**src/rtl/debounce_multi.sv**
```systemverilog
// debounce_multi: multi-channel debouncer with a shared run-time stability
// threshold and a configurable reset level.
// Each channel has a synchroniser, a 4-state hysteresis FSM with a check
// counter, a registered debounced level, and single-cycle rise/fall strobes.
// Optional sticky event flags and an interrupt line are enabled with the
// macro DEBOUNCE_MULTI_EVENT_EN.
// Debug outputs: o_dbg_state packs the 2-bit FSM state of every channel and
// o_dbg_cnt packs every check counter (channel c at [c*W +: W]).
module debounce_multi #(
  parameter int CHANNELS    = 4,
  parameter int WIDTH       = 8,
  parameter int SYNC_STAGES = 2,
  parameter int RESET_LEVEL = 0
) (
  input  logic                      i_clk,
  input  logic                      i_arst_n,
  input  logic [CHANNELS-1:0]       i_sig,
  input  logic [WIDTH-1:0]          i_limit,
`ifdef DEBOUNCE_MULTI_EVENT_EN
  input  logic [CHANNELS-1:0]       i_evt_clr,
  output logic [CHANNELS-1:0]       o_evt,
  output logic                      o_irq,
`endif
  output logic [CHANNELS-1:0]       o_deb,
  output logic [CHANNELS-1:0]       o_rise,
  output logic [CHANNELS-1:0]       o_fall,
  output logic                      o_any,
  output logic [2*CHANNELS-1:0]     o_dbg_state,
  output logic [CHANNELS*WIDTH-1:0] o_dbg_cnt
);

  typedef enum logic [1:0] {
    S_LO     = 2'd0,
    S_CHK_HI = 2'd1,
    S_HI     = 2'd2,
    S_CHK_LO = 2'd3
  } state_t;

  localparam logic   RST_LVL   = (RESET_LEVEL != 0);
  localparam state_t RST_STATE = RST_LVL ? S_HI : S_LO;

  // Debounced level implied by each channel's next FSM state.
  logic [CHANNELS-1:0] deb_d;
  logic [CHANNELS-1:0] deb_q;
  logic [CHANNELS-1:0] rise_q;
  logic [CHANNELS-1:0] fall_q;
  logic                any_q;

  for (genvar c = 0; c < CHANNELS; c++) begin : g_ch
    logic [SYNC_STAGES-1:0] sync_q;
    logic                   s;
    state_t                 state_q;
    state_t                 state_d;
    logic [WIDTH-1:0]       cnt_q;
    logic [WIDTH-1:0]       cnt_d;

    // Synchroniser chain; resets to the configured level so release is quiet.
    always_ff @(posedge i_clk or negedge i_arst_n) begin
      if (!i_arst_n) sync_q <= {SYNC_STAGES{RST_LVL}};
      else           sync_q <= {sync_q[SYNC_STAGES-2:0], i_sig[c]};
    end

    assign s = sync_q[SYNC_STAGES-1];

    // FSM state and check-counter registers.
    always_ff @(posedge i_clk or negedge i_arst_n) begin
      if (!i_arst_n) begin
        state_q <= RST_STATE;
        cnt_q   <= '0;
      end else begin
        state_q <= state_d;
        cnt_q   <= cnt_d;
      end
    end

    // Hysteresis next-state: the new level must hold until cnt reaches the
    // threshold; any reversion aborts. The >= compare makes a lowered
    // threshold commit immediately and keeps the counter from wrapping.
    always_comb begin
      state_d = state_q;
      cnt_d   = '0;
      unique case (state_q)
        S_LO: begin
          if (s) state_d = S_CHK_HI;
        end
        S_CHK_HI: begin
          if (!s)                  state_d = S_LO;
          else if (cnt_q >= i_limit) state_d = S_HI;
          else                     cnt_d   = cnt_q + 1'b1;
        end
        S_HI: begin
          if (!s) state_d = S_CHK_LO;
        end
        S_CHK_LO: begin
          if (s)                   state_d = S_HI;
          else if (cnt_q >= i_limit) state_d = S_LO;
          else                     cnt_d   = cnt_q + 1'b1;
        end
        default: begin
          state_d = RST_STATE;
        end
      endcase
    end

    assign deb_d[c]                    = (state_d == S_HI) || (state_d == S_CHK_LO);
    assign o_dbg_state[2*c +: 2]       = state_q;
    assign o_dbg_cnt[WIDTH*c +: WIDTH] = cnt_q;
  end

  // Registered level and strobes; strobes mark the first cycle of a new level.
  always_ff @(posedge i_clk or negedge i_arst_n) begin
    if (!i_arst_n) begin
      deb_q  <= {CHANNELS{RST_LVL}};
      rise_q <= '0;
      fall_q <= '0;
      any_q  <= 1'b0;
    end else begin
      deb_q  <= deb_d;
      rise_q <= deb_d & ~deb_q;
      fall_q <= ~deb_d & deb_q;
      any_q  <= |(deb_d ^ deb_q);
    end
  end

  assign o_deb  = deb_q;
  assign o_rise = rise_q;
  assign o_fall = fall_q;
  assign o_any  = any_q;

`ifdef DEBOUNCE_MULTI_EVENT_EN
  logic [CHANNELS-1:0] evt_q;
  logic                irq_q;

  // Sticky event flags (set beats clear) and an interrupt that follows them.
  always_ff @(posedge i_clk or negedge i_arst_n) begin
    if (!i_arst_n) begin
      evt_q <= '0;
      irq_q <= 1'b0;
    end else begin
      evt_q <= (evt_q & ~i_evt_clr) | rise_q | fall_q;
      irq_q <= |evt_q;
    end
  end

  assign o_evt = evt_q;
  assign o_irq = irq_q;
`endif

endmodule

```
**config.mk**
```make
export PLATFORM = ihp-sg13g2
export DESIGN_NAME = debounce_multi
export DESIGN_NICKNAME = d
export VERILOG_FILES = /design/src/rtl/debounce_multi.sv
export SDC_FILE = /design/constraint.sdc
export NUM_CORES = 1
export LEC_CHECK = 0
export ABC_AREA = 1
export BUFFER_PORTS_ARGS = -buffer_cell sg13g2_buf_1
export CAP_MARGIN = 20
export CORE_ASPECT_RATIO = 0.7
export CORE_MARGIN = 20
export CORE_UTILIZATION = 50
export CTS_BUF_LIST = sg13g2_buf_4 sg13g2_buf_8
export DETAILED_ROUTE_END_ITERATION = 10
export GPL_ROUTABILITY_DRIVEN = 0
export PLACE_DENSITY = 0.86
export SLEW_MARGIN = 20
export SYNTH_ARGS = -nofsm -noshare
export SYNTH_HDL_FRONTEND = slang
export SYNTH_SLANG_ARGS = --single-unit
```
**constraint.sdc**
```tcl
create_clock -name i_clk -period 3.05 [get_ports i_clk]
set_input_delay 0.305 -clock i_clk [delete_from_list [all_inputs] [get_ports i_clk]]
set_output_delay 0.305 -clock i_clk [all_outputs]
set_load 0.01 [all_outputs]
```
# Word level (Yosys, flattened, before mapping)
# Cells that the tools add are included.
dict set report totals {
  input_bits 14
  out_inout_bits 53
  register_bits 61
  elab_cells 102
}
dict set report op_classes {
  add_sub_neg 4
  reduce_logical 9
  bitwise_logic 5
  magnitude_cmp 4
  eq_ne 20
  mux 44
}
# cell count
set op_table {}
lappend op_table {{$mux 8} 12}
lappend op_table {{$pmux 8 s2} 4}
lappend op_table {{$mux 2} 24}
lappend op_table {{$add 8x1->8 const B} 4}
lappend op_table {{$eq 2x2->1 const B} 16}
lappend op_table {{$ge 8x8->1} 4}
lappend op_table {{$pmux 2 s4} 4}
lappend op_table {{$and 4x4->4} 2}
lappend op_table {{$eq 2x1->1 const B} 4}
lappend op_table {{$logic_not 2->1} 4}
lappend op_table {{$not 4->4} 2}
lappend op_table {{$logic_or 1x1->1} 4}
lappend op_table {{$reduce_or 4->1} 1}
lappend op_table {{$xor 4x4->4} 1}

# Logic depth before layout (Yosys ltp)
# Gate-level depths: netlist of run 1.
dict set report depth {
  word_depth 8
  depth_mapped 14
  mapped_depth_nobuf 14
}

# Worst setup path before layout of run 1
# No wires, ideal clock.
dict set report synth_timing {
  path_type {input-to-reg}
  from {input port i_limit[2]}
  to {register fall_q[3] (netlist: o_fall[3])}
  cell_stages 12
  required_ps 2932
  arrival_time_ps 1046
  setup_slack_ps 1886
  cell_sequence {buf_16 > xor2_1 > nor2_1 > nand2_1 > nand2_1 > nand2_1 > o21ai_1 > nand2_1 > nand2_1 > nand2_2 > nor2_2 > and3_1}
}
dict set report synth_via {
  elab_chain_len 8
  elab_cells_between_ends 11
}
# element line
set synth_rtl {}
lappend synth_rtl {{start: declaration} 18} ;# input logic [WIDTH-1:0] i_limit,
lappend synth_rtl {{$ge 8x8->1 *} {88, 96}}
lappend synth_rtl {{$mux 2 (on tied branches)} {96, 88}}
lappend synth_rtl {{$mux 2 (on tied branches)} {95, 87}}
lappend synth_rtl {{$pmux 2 s4 *} 82} ;# unique case (state_q)
lappend synth_rtl {{$eq 2x2->1} 105} ;# assign deb_d[c] = (state_d == S_HI) || (state_d == S_CHK_LO);
lappend synth_rtl {{$logic_or 1x1->1 *} 105}
lappend synth_rtl {{$not 4->4 *} 120} ;# fall_q <= ~deb_d & deb_q;
lappend synth_rtl {{$and 4x4->4 *} 120}
lappend synth_rtl {{end signal: assignment} 120}
lappend synth_rtl {{end: declaration} 46} ;# logic [CHANNELS-1:0] fall_q;
# Every way passes the cells marked *; elsewhere a longest branch is shown, timed or not.

# Worst setup path in the final report of run 1
dict set report layout_timing {
  from {register g_ch[2].cnt_q[3]}
  to {register g_ch[2].cnt_q[2]}
}
dict set report layout_via {
  elab_chain_len 4
  elab_cells_between_ends 5
}
# element line
set layout_rtl {}
lappend layout_rtl {{start: declaration} 54} ;# logic [WIDTH-1:0] cnt_q;
lappend layout_rtl {{start signal: assignment} 72} ;# cnt_q <= cnt_d;
lappend layout_rtl {{$ge 8x8->1 *} {88, 96}}
lappend layout_rtl {{$mux 8 *} {88, 96}}
lappend layout_rtl {{$mux 8 (on tied branches)} {95, 87}}
lappend layout_rtl {{$pmux 8 s2 *} 82}
lappend layout_rtl {{named net g_ch[2].cnt_d[2]} 55} ;# logic [WIDTH-1:0] cnt_d;
# The timed path passes the listed nets; every way through them passes the cells marked *.

==> results of run 1 <==
==> power by group through the flow <==
stage / Combinational (mW) / Sequential (mW) / Clock, mW
5_1_grt: 0.107 / 1.06 / 0.665
6_report: 0.0935 / 1.06 / 0.618
2_1_floorplan: 0.0520 / 1.07 / 0
4_1_cts: 0.0954 / 1.06 / 0.634
3_5_place_dp: 0.0948 / 1.06 / 0
3_3_place_gp: 0.0918 / 1.06 / 0
==> how the worst max path moves through the flow <==
stage	to	slack, ps	cells past startpoint
global route	g_ch[2].cnt_q[7]	1470	11
CTS	g_ch[2].cnt_q[3]	1690	11
floorplan	o_fall[3]	1890	12
detailed placement	g_ch[2].cnt_q[3]	1410	12
global placement	g_ch[2].cnt_q[6]	1490	12
finish	g_ch[2].cnt_q[2]	1670	11
==> area by class of cell <==
cell class              instances  area [µm²]
fillers                       506        3582
flip-flops and latches         57        2792
multi-input cells             217        1954
repair buffers                 74       537.1
clock buffers                  17       391.9
inverters                      48       268.5
clock inverters                 7       38.10
==> worst max-delay path, stage by stage (launching register included) <==
cell and delay [ps]:
dfrbpq_1 200, nor2_1 120, nor3_1 60, nor2_1 80, nand2_2 70, nand2_2 30, nand2_2 50, nand2_2 30
nand2_2 60, nand2_1 40, nand3b_1 370, nor3_2 130
==> cell families (layout without fill, tap and decap cells) <==
family,after synthesis,count (layout),share of synthesized area
AND/OR/NAND/NOR,185,185,0.3100
XOR/XNOR,8,8,0.02265
flip-flops,57,57,0.5446
buffers and inverters,56,146,0.07432
AO/OA/AOI/OAI,24,24,0.04840
==> layer usage <==
layer | part of all wire | global-route usage
Metal2 | 0.52 | 0.1594
Metal3 | 0.47 | 0.1105
Metal4 | 0.014 | 0
Metal5 | 0 | 0
==> cells in the final DEF, fill, tap and decap left out, drive strengths merged, types with 5 or more instances in the layout <==
| cell | netlist | final |
|---|---|---|
| a22oi | 11 | 11 |
| xnor2 | 6 | 6 |
| dfrbpq | 57 | 57 |
| nor3 | 27 | 27 |
| a21oi | 5 | 5 |
| buf | 8 | 91 |
| nand2 | 62 | 62 |
| o21ai | 8 | 8 |
| inv | 48 | 55 |
| nor2 | 78 | 78 |
==> sequential cells by signal, indices dropped and copies added (netlist names) <==
| register | cells |
|---|---|
| g_ch.cnt_q | 32 |
| g_ch.state_q | 4 |
| o_rise | 4 |
| o_fall | 4 |
| o_deb | 4 |
| o_any | 1 |
| g_ch.sync_q | 8 |
==> flow_metrics.py, run 1 <==
metrics = {
    "die": {
        "core_area_um2": 9564,
        "die_w_um": 161.0,
        "ioPinCount": 67,
        "placementRows": 21,
        "dieArea_um2": 20090,
        "tapCellCount": 0,
        "die_h_um": 124.7,
        "initial_core_util": 0.5361,
    },
    "hold_path": {
        "hold_path.class": "primary input to flip-flop",
        "hold_depth": 1,
        "hold_start": "i_sig[2]",
        "worst_hold_path.endpoint": "g_ch[2].sync_q[0]",
    },
    "route": {
        "drtIter0Drc": 107,
        "via_per_inst": 5.305,
        "vias": 2228,
        "dr.pass1.iters": 4,
        "dr_wl_metal4_um": 126,
        "wl_um": 9172,
        "drc": 0,
        "ant_nets": 0,
        "avgRoutedWirePerCell_um": 21.84,
        "wl_metal3_um": 4310,
        "wl_metal2_um": 4735,
    },
    "final_layout": {
        "areaGrowthSynthToFinish_pct": 16.67,
        "layout-drive-gt1-share": 0.1167,
        "stdcell_area_um2": 5982,
        "antennaDiodeCount": 0,
        "fin_nets": 429,
        "fin_util": 0.6255,
        "final_cells": 420,
    },
    "grt": {
        "grt_pass1_wl_um": 14850,
        "grt_max_degree": 17,
        "grt_pass1_vias": 2303,
        "antenna_found_initial": 0,
        "grt_overflow_total": 0,
        "grt_usage": 0.06608,
    },
    "status": {
        "violations": "max-fanout violations",
        "status": "finished with violations",
    },
    "cts": {
        "clkTransAtPathRegs_ps": 30,
        "cts_buffer_depth": 2,
        "cts_hold_buf": 0,
        "cts_sinks": 57,
        "cts_tree": "built",
        "insertion_delay_ps": 330,
        "cts-root-buf": "buf_4",
        "post-cts-setup-buffers": 0,
        "cts.repair.resized": 0,
        "htree_levels": 4,
        "cts_buffers": 17,
    },
    "synthesis": {
        "synth_ff_type": "dfrbpq_1",
        "syn_area_per_cell_um2": 15.54,
        "ys_warn_count": 1,
        "yosys-top-cells-count": "nor2_1 (72), dfrbpq_1 (57), nand2_1 (53), inv_1 (46), nor3_1 (15)",
        "seq_area_frac_synth": 0.5446,
        "syn_inst": 330,
        "synthDistinctLibCells": 30,
        "synthTopCellsByArea": "dfrbpq_1 (54%), nor2_1 (10%), nand2_1 (7.5%)",
        "yosysTopAreaCellShare": 0.5446,
        "yosysMostFrequentCell": "nor2_1",
        "syn_nets": 344,
        "synth_area_um2": 5127,
        "yosysTopAreaCell": "dfrbpq_1",
        "ys_seq_elements": 57,
    },
    "worst_setup_path": {
        "worst_setup_path_end_kind": "flip-flop",
        "path_max_fanout": 8,
        "startpoint_type": "flip-flop",
        "critical_path_class": "flip-flop to flip-flop",
        "r2r_setup_slack_ps": 1670,
        "r2r-end": "g_ch[2].cnt_q[2]",
        "worstPathArrival_ps": 1570,
        "cp.required_ps": 3240,
        "r2r_cells": 11,
        "critPathLaunch": "g_ch[2].cnt_q[3]",
        "reg2reg_from": "g_ch[2].cnt_q[3]",
    },
    "pwr": {
        "p_comb_frac": 0.053,
        "p_switching_mw": 0.2950,
        "internal_power_mw": 1.472,
        "switching_share": 0.1669,
        "p_seq_frac": 0.597,
        "leakagePower_nw": 253.1,
        "power.share.clock": 0.350,
        "ir_worst_vdd_v": 0.003778,
        "power_mw": 1.767,
        "power_density_nw_per_um2": 295.4,
    },
    "sta": {
        "hold_viol": 0,
        "slew_headroom": 0.8285,
        "slew_violations": 0,
        "worst_slew_pin_slew_ps": 430.0,
        "finalCriticalPeriod_ps": 1379,
        "fin_crit_sh": 0.4522,
        "final.setup.tns_ps": 0,
        "fanout_violations": 1,
        "setup_viol_count_final": 0,
        "fin_skew_ps": 8.341,
        "worst_hold_slack_ps": 53.99,
        "setup_slack_ps": 1671,
        "rsz0062_at_grt": "no",
        "max_freq_mhz": 725.1,
    },
    "placement": {
        "portBuffers": 66,
        "postPlaceCellArea_um2": 5552,
        "pre_cts_slack_ps": 1410,
        "dpl.cell_count": 396,
        "dp.final_hpwl_um": 7401,
    },
    "job": {
        "drv_cap": 0,
    },
}
No activity file was read; power rests on OpenSTA's default activity.
==> run 2: changes to the inputs <==
clock period = 1.4 ns   (was 3.05 ns; I/O delays follow)
==> run 2 against run 1 <==
Against the previous run:
- the flow still finishes with violations (max-fanout violations)
- flip-flop and latch count is the same
- global-route usage grew 0.15 points
- critical path type unchanged
- clock power grew 120%
- via count grew 2.7%
- largest cell class unchanged
- total power grew 120%
- wire length grew 1.9%
- largest power group unchanged
- design area grew 1.7%
- combinational power grew 130%
- sequential share of layout area shrank 0.79 points
- cell count grew 1.9%
- maximum frequency grew 12%
- setup slack lost 1500 ps
==> flow_metrics.py, run 2 (synthesis results as in run 1) <==
metrics = {
    "status": {
        "status": "finished with violations",
        "violations": "max-fanout violations",
    },
    "final_layout": {
        "stdcell_area_um2": 6086,
        "fin_nets": 437,
        "fin_util": 0.6363,
        "antennaDiodeCount": 0,
        "top_register": "g_ch.cnt_q",
        "largest_reg_flops": 32,
        "reg_top3": "g_ch.cnt_q x32, g_ch.sync_q x8",
        "n_fill_cell": 503,
        "multi_input_area_um2": 1954,
        "mostFrequentLayoutCells": "buf_1 (73), nor2_1 (72), dfrbpq_1 (57), inv_1 (53), nand2_1 (53)",
        "layout_commonest_cell": "buf_1",
        "regArea_um2": 2792,
        "layout-drive-gt1-share": 0.1262,
        "areaGrowthSynthToFinish_pct": 18.68,
    },
    "sta": {
        "fin_crit_sh": 0.8766,
        "max_freq_mhz": 814.9,
        "fanout_violations": 1,
        "rsz0062_at_grt": "no",
        "setup_viol_count_final": 0,
        "hold_viol": 0,
        "slew_headroom": 0.9107,
        "worst_slew_pin_slew_ps": 224.0,
        "fin_skew_ps": 4.257,
        "final.setup.tns_ps": 0,
        "slew_violations": 0,
        "finalCriticalPeriod_ps": 1227,
    },
    "job": {
        "drv_cap": 0,
    },
    "pwr": {
        "power_mw": 3.867,
        "p_switching_mw": 0.6497,
        "power.share.clock": 0.350,
        "power_density_nw_per_um2": 635.5,
        "p_comb_frac": 0.056,
        "leakagePower_nw": 247.5,
        "p_seq_frac": 0.594,
        "ir_worst_vdd_v": 0.006614,
        "internal_power_mw": 3.217,
        "switching_share": 0.1680,
    },
    "grt": {
        "antenna_found_initial": 0,
        "grt_usage": 0.06756,
        "grt_max_degree": 17,
        "grt_overflow_total": 0,
        "grt_pass1_vias": 2353,
        "grt_pass1_wl_um": 15030,
    },
    "cts": {
        "post-cts-setup-buffers": 0,
        "cts-root-buf": "buf_4",
        "insertion_delay_ps": 330,
        "cts.repair.resized": 0,
        "htree_levels": 4,
        "cts_buffers": 17,
        "clkTransAtPathRegs_ps": 30,
        "cts_tree": "built",
        "cts_buffer_depth": 2,
        "cts_sinks": 57,
    },
    "route": {
        "vias": 2288,
        "drtIter0Drc": 105,
        "top_layer": "Metal4",
        "via_per_inst": 5.346,
        "drc": 0,
        "dr.pass1.iters": 5,
        "dr_wl_metal4_um": 142,
        "wl_metal3_um": 4281,
        "avgRoutedWirePerCell_um": 21.84,
        "wl_metal2_um": 4924,
        "wl_um": 9348,
        "ant_nets": 0,
    },
    "worst_setup_path": {
        "worst_setup_path_end_kind": "flip-flop",
        "cp.required_ps": 1610,
        "path_max_fanout": 8,
        "critical_path_class": "flip-flop to flip-flop",
        "startpoint_type": "flip-flop",
        "worstPathArrival_ps": 1430,
    },
    "die": {
        "ioPinCount": 67,
        "placementRows": 21,
        "die_w_um": 161.0,
        "dieArea_um2": 20090,
        "core_area_um2": 9564,
        "die_h_um": 124.7,
        "initial_core_util": 0.5361,
        "tapCellCount": 0,
    },
    "placement": {
        "postPlaceCellArea_um2": 5590,
        "dp.final_hpwl_um": 7542,
        "portBuffers": 66,
    },
    "hold_path": {
        "hold_path.class": "primary input to asynchronous set/reset pin",
    },
}
==> run 2: power groups by stage <==
stage | Clock [mW] | Combinational, mW | Sequential (mW)
after floorplan | 0 | 0.113 | 2.32
after global placement | 0 | 0.204 | 2.32
after detailed placement | 0 | 0.211 | 2.32
after CTS | 1.37 | 0.219 | 2.30
after global routing | 1.44 | 0.243 | 2.30
final | 1.35 | 0.216 | 2.30
==> run 2: per-stage QoR <==
stage	setup WS, ps	hold slack [ps]	std cells
floorplan	360.2	172.2	330
global placement	155.6	184.6	400
detailed placement	114.5	184.8	400
CTS	185.4	112.7	428
global route	45.36	110.9	428
finish	172.8	122.7	428
==> run 2: layer usage <==
layer   vias up  GRT usage
Metal5        -          0
Metal4        0          0
Metal3       32     0.1076
Metal2      989     0.1701
Metal1     1267          -
==> run 2: path summary, 6_finish.rpt <==
check,slack [ps],cells past startpoint,end,startpoint
worst min register to register,190,0,g_ch[3].sync_q[1],g_ch[3].sync_q[0]
worst min-delay path,120,1,g_ch[0].sync_q[1],i_arst_n
worst max-delay path,170,12,g_ch[2].cnt_q[2],g_ch[2].cnt_q[3]
max in group asynchronous,910,3,g_ch[1].cnt_q[5],i_arst_n
min in group i_clk,190,0,g_ch[3].sync_q[1],g_ch[3].sync_q[0]
worst max register to register,170,12,g_ch[2].cnt_q[2],g_ch[2].cnt_q[3]
==> run 2: cell type report <==
| type | instances | area share |
|---|---|---|
| clock buffers | 17 | 0.06440 |
| multi-input cells | 217 | 0.3211 |
| repair buffers | 82 | 0.1052 |
| flip-flops and latches | 57 | 0.4589 |
| inverters | 48 | 0.04413 |
| clock inverters | 7 | 0.006261 |
==> run 2: critical path: stages, from the launching register on <==
cell and delay (ps):
dfrbpq_1 210, nor2_1 120, nor3_1 70, nor2_1 100, nand2_2 70, nand2_2 30, nand2_2 50, nand2_2 30
nand2_2 60, nand2_1 50, nand3b_1 80, buf_2 140, nor3_2 80
==> run 2: timing repair <==
action,4_1_cts,5_1_grt
hold buffers,4,0
endpoints found under the hold margin,4,0
setup endpoints to repair,0,0
==> run 3: changes to the inputs <==
clock period = 1.5 ns   (was 1.4 ns; I/O delays follow)
==> run 3 against run 2 <==
Against the previous run:
- the flow still finishes with violations (max-fanout violations)
- sequential power down 7%
- clock skew hardly changed
- critical path depth unchanged
- critical endpoint is now g_ch[2].cnt_q[1]
- largest power group unchanged
- highest routed layer is now Metal5
==> flow_metrics.py, run 3 (synthesis results as in run 1) <==
metrics = {
    "sta": {
        "fanout_violations": 1,
        "final.setup.tns_ps": 0,
        "worst_slew_pin_slew_ps": 234.7,
        "fin_crit_sh": 0.8389,
        "rsz0062_at_grt": "no",
        "setup_viol_count_final": 0,
        "slew_violations": 0,
        "fin_skew_ps": 4.659,
        "setup_slack_ps": 241.7,
        "hold_viol": 0,
        "max_freq_mhz": 794.7,
        "finalCriticalPeriod_ps": 1258,
        "slew_headroom": 0.9064,
    },
    "route": {
        "vias": 2315,
        "ant_nets": 0,
        "avgRoutedWirePerCell_um": 22.08,
        "drc": 0,
        "top_layer": "Metal5",
        "wl_metal3_um": 4430,
        "wl_metal2_um": 4856,
        "via_per_inst": 5.359,
        "dr.pass1.iters": 4,
        "dr_wl_metal4_um": 236,
        "drtIter0Drc": 139,
        "wl_um": 9537,
    },
    "final_layout": {
        "layout-drive-gt1-share": 0.1157,
        "largest_reg_flops": 32,
        "layout_commonest_cell": "buf_1",
        "n_fill_cell": 482,
        "areaGrowthSynthToFinish_pct": 19.11,
        "top_register": "g_ch.cnt_q",
        "fin_util": 0.6386,
        "stdcell_area_um2": 6107,
        "reg_top3": "g_ch.cnt_q x32, g_ch.sync_q x8",
        "antennaDiodeCount": 0,
        "fin_nets": 441,
        "mostFrequentLayoutCells": "buf_1 (81), nor2_1 (72), dfrbpq_1 (57), inv_1 (53), nand2_1 (53)",
    },
    "placement": {
        "postPlaceCellArea_um2": 5612,
        "pre_cts_slack_ps": 144.5,
        "dp.final_hpwl_um": 7804,
        "portBuffers": 66,
    },
    "worst_setup_path": {
        "r2r_setup_slack_ps": 240,
        "worst_setup_path_end_kind": "flip-flop",
        "r2r-end": "g_ch[2].cnt_q[1]",
        "critPathCapture": "g_ch[2].cnt_q[1]",
        "path_max_fanout": 8,
        "cp.required_ps": 1690,
        "critical_path_class": "flip-flop to flip-flop",
        "reg2reg_from": "g_ch[2].cnt_q[3]",
        "worstPathArrival_ps": 1450,
        "startpoint_type": "flip-flop",
        "r2r_cells": 12,
        "critPathLaunch": "g_ch[2].cnt_q[3]",
    },
    "cts": {
        "htree_levels": 4,
        "cts_buffer_depth": 2,
        "insertion_delay_ps": 330,
        "cts_buffers": 17,
        "cts.repair.resized": 0,
        "cts-root-buf": "buf_4",
        "cts_tree": "built",
        "clkTransAtPathRegs_ps": 30,
        "cts_sinks": 57,
    },
    "die": {
        "placementRows": 21,
        "core_area_um2": 9564,
        "die_h_um": 124.7,
        "dieArea_um2": 20090,
        "die_w_um": 161.0,
        "tapCellCount": 0,
        "initial_core_util": 0.5361,
        "ioPinCount": 67,
    },
    "pwr": {
        "power_density_nw_per_um2": 589.8,
        "power_mw": 3.602,
        "leakagePower_nw": 251.2,
        "ir_worst_vdd_v": 0.008641,
    },
    "status": {
        "status": "finished with violations",
        "violations": "max-fanout violations",
    },
    "grt": {
        "antenna_found_initial": 0,
        "grt_max_degree": 17,
        "grt_overflow_total": 0,
        "grt_pass1_wl_um": 15390,
        "grt_usage": 0.06933,
        "grt_pass1_vias": 2355,
    },
    "job": {
        "drv_cap": 0,
    },
    "hold_path": {
        "hold_path.class": "primary input to asynchronous set/reset pin",
    },
}
-- run 3: cell count changes in the layout (fill, tap and decap cells not counted), sizes merged --
cell  before  now
buf       95   99
-- run 3: final cells by class --
cell class / instances / area, µm² / area share
clock inverters: 7 / 38.10 / 0.006239
multi-input cells: 217 / 1954 / 0.3200
clock buffers: 17 / 391.9 / 0.06417
inverters: 48 / 268.5 / 0.04397
flip-flops and latches: 57 / 2792 / 0.4572
repair buffers: 86 / 662.3 / 0.1084
-- run 3: power breakdown --
part	switching, mW	internal (mW)
registers	0.0309	2.11
clock network	0.439	0.815
logic	0.130	0.0727
-- run 3: worst min-delay path by stage --
| stage | cells after the start | slack (ps) | end |
|---|---|---|---|
| 6_report | 1 | 130 | g_ch[0].sync_q[0] |
| 5_1_grt | 1 | 120 | g_ch[0].sync_q[0] |
| 4_1_cts | 1 | 120 | g_ch[0].sync_q[0] |
| 3_3_place_gp | 0 | 180 | g_ch[3].sync_q[1] |
| 3_5_place_dp | 0 | 190 | g_ch[3].sync_q[1] |
| 2_1_floorplan | 0 | 180 | g_ch[0].sync_q[0] |
-- run 3: through the flow --
| stage | cells | hold WS [ps] |
|---|---|---|
| 2_1_floorplan | 330 | 182.2 |
| 3_3_place_gp | 404 | 184.2 |
| 3_5_place_dp | 404 | 185.5 |
| 4_1_cts | 432 | 116.9 |
| 5_1_grt | 432 | 115.4 |
| 6_report | 432 | 126.3 |
-- run 3: what timing repair did --
item,4_1_cts,5_1_grt
endpoints found under the hold margin,4,0
hold buffers,4,0
setup buffers,0,0
-- run 3: critical path, cell delays in order, from the launching register on --
cell	delay [ps]
dfrbpq_1	210
nor2_1	110
nor3_1	60
nor2_1	80
nand2_2	70
nand2_2	30
nand2_2	50
nand2_2	30
nand2_2	60
nand2_1	50
nand3b_1	90
buf_1	190
nor3_2	100
-- run 3: layer usage --
layer,track usage,up-vias
Metal1,-,1278
Metal2,0.1672,988
Metal3,0.1159,47
Metal4,0.0002268,2
Metal5,0,-
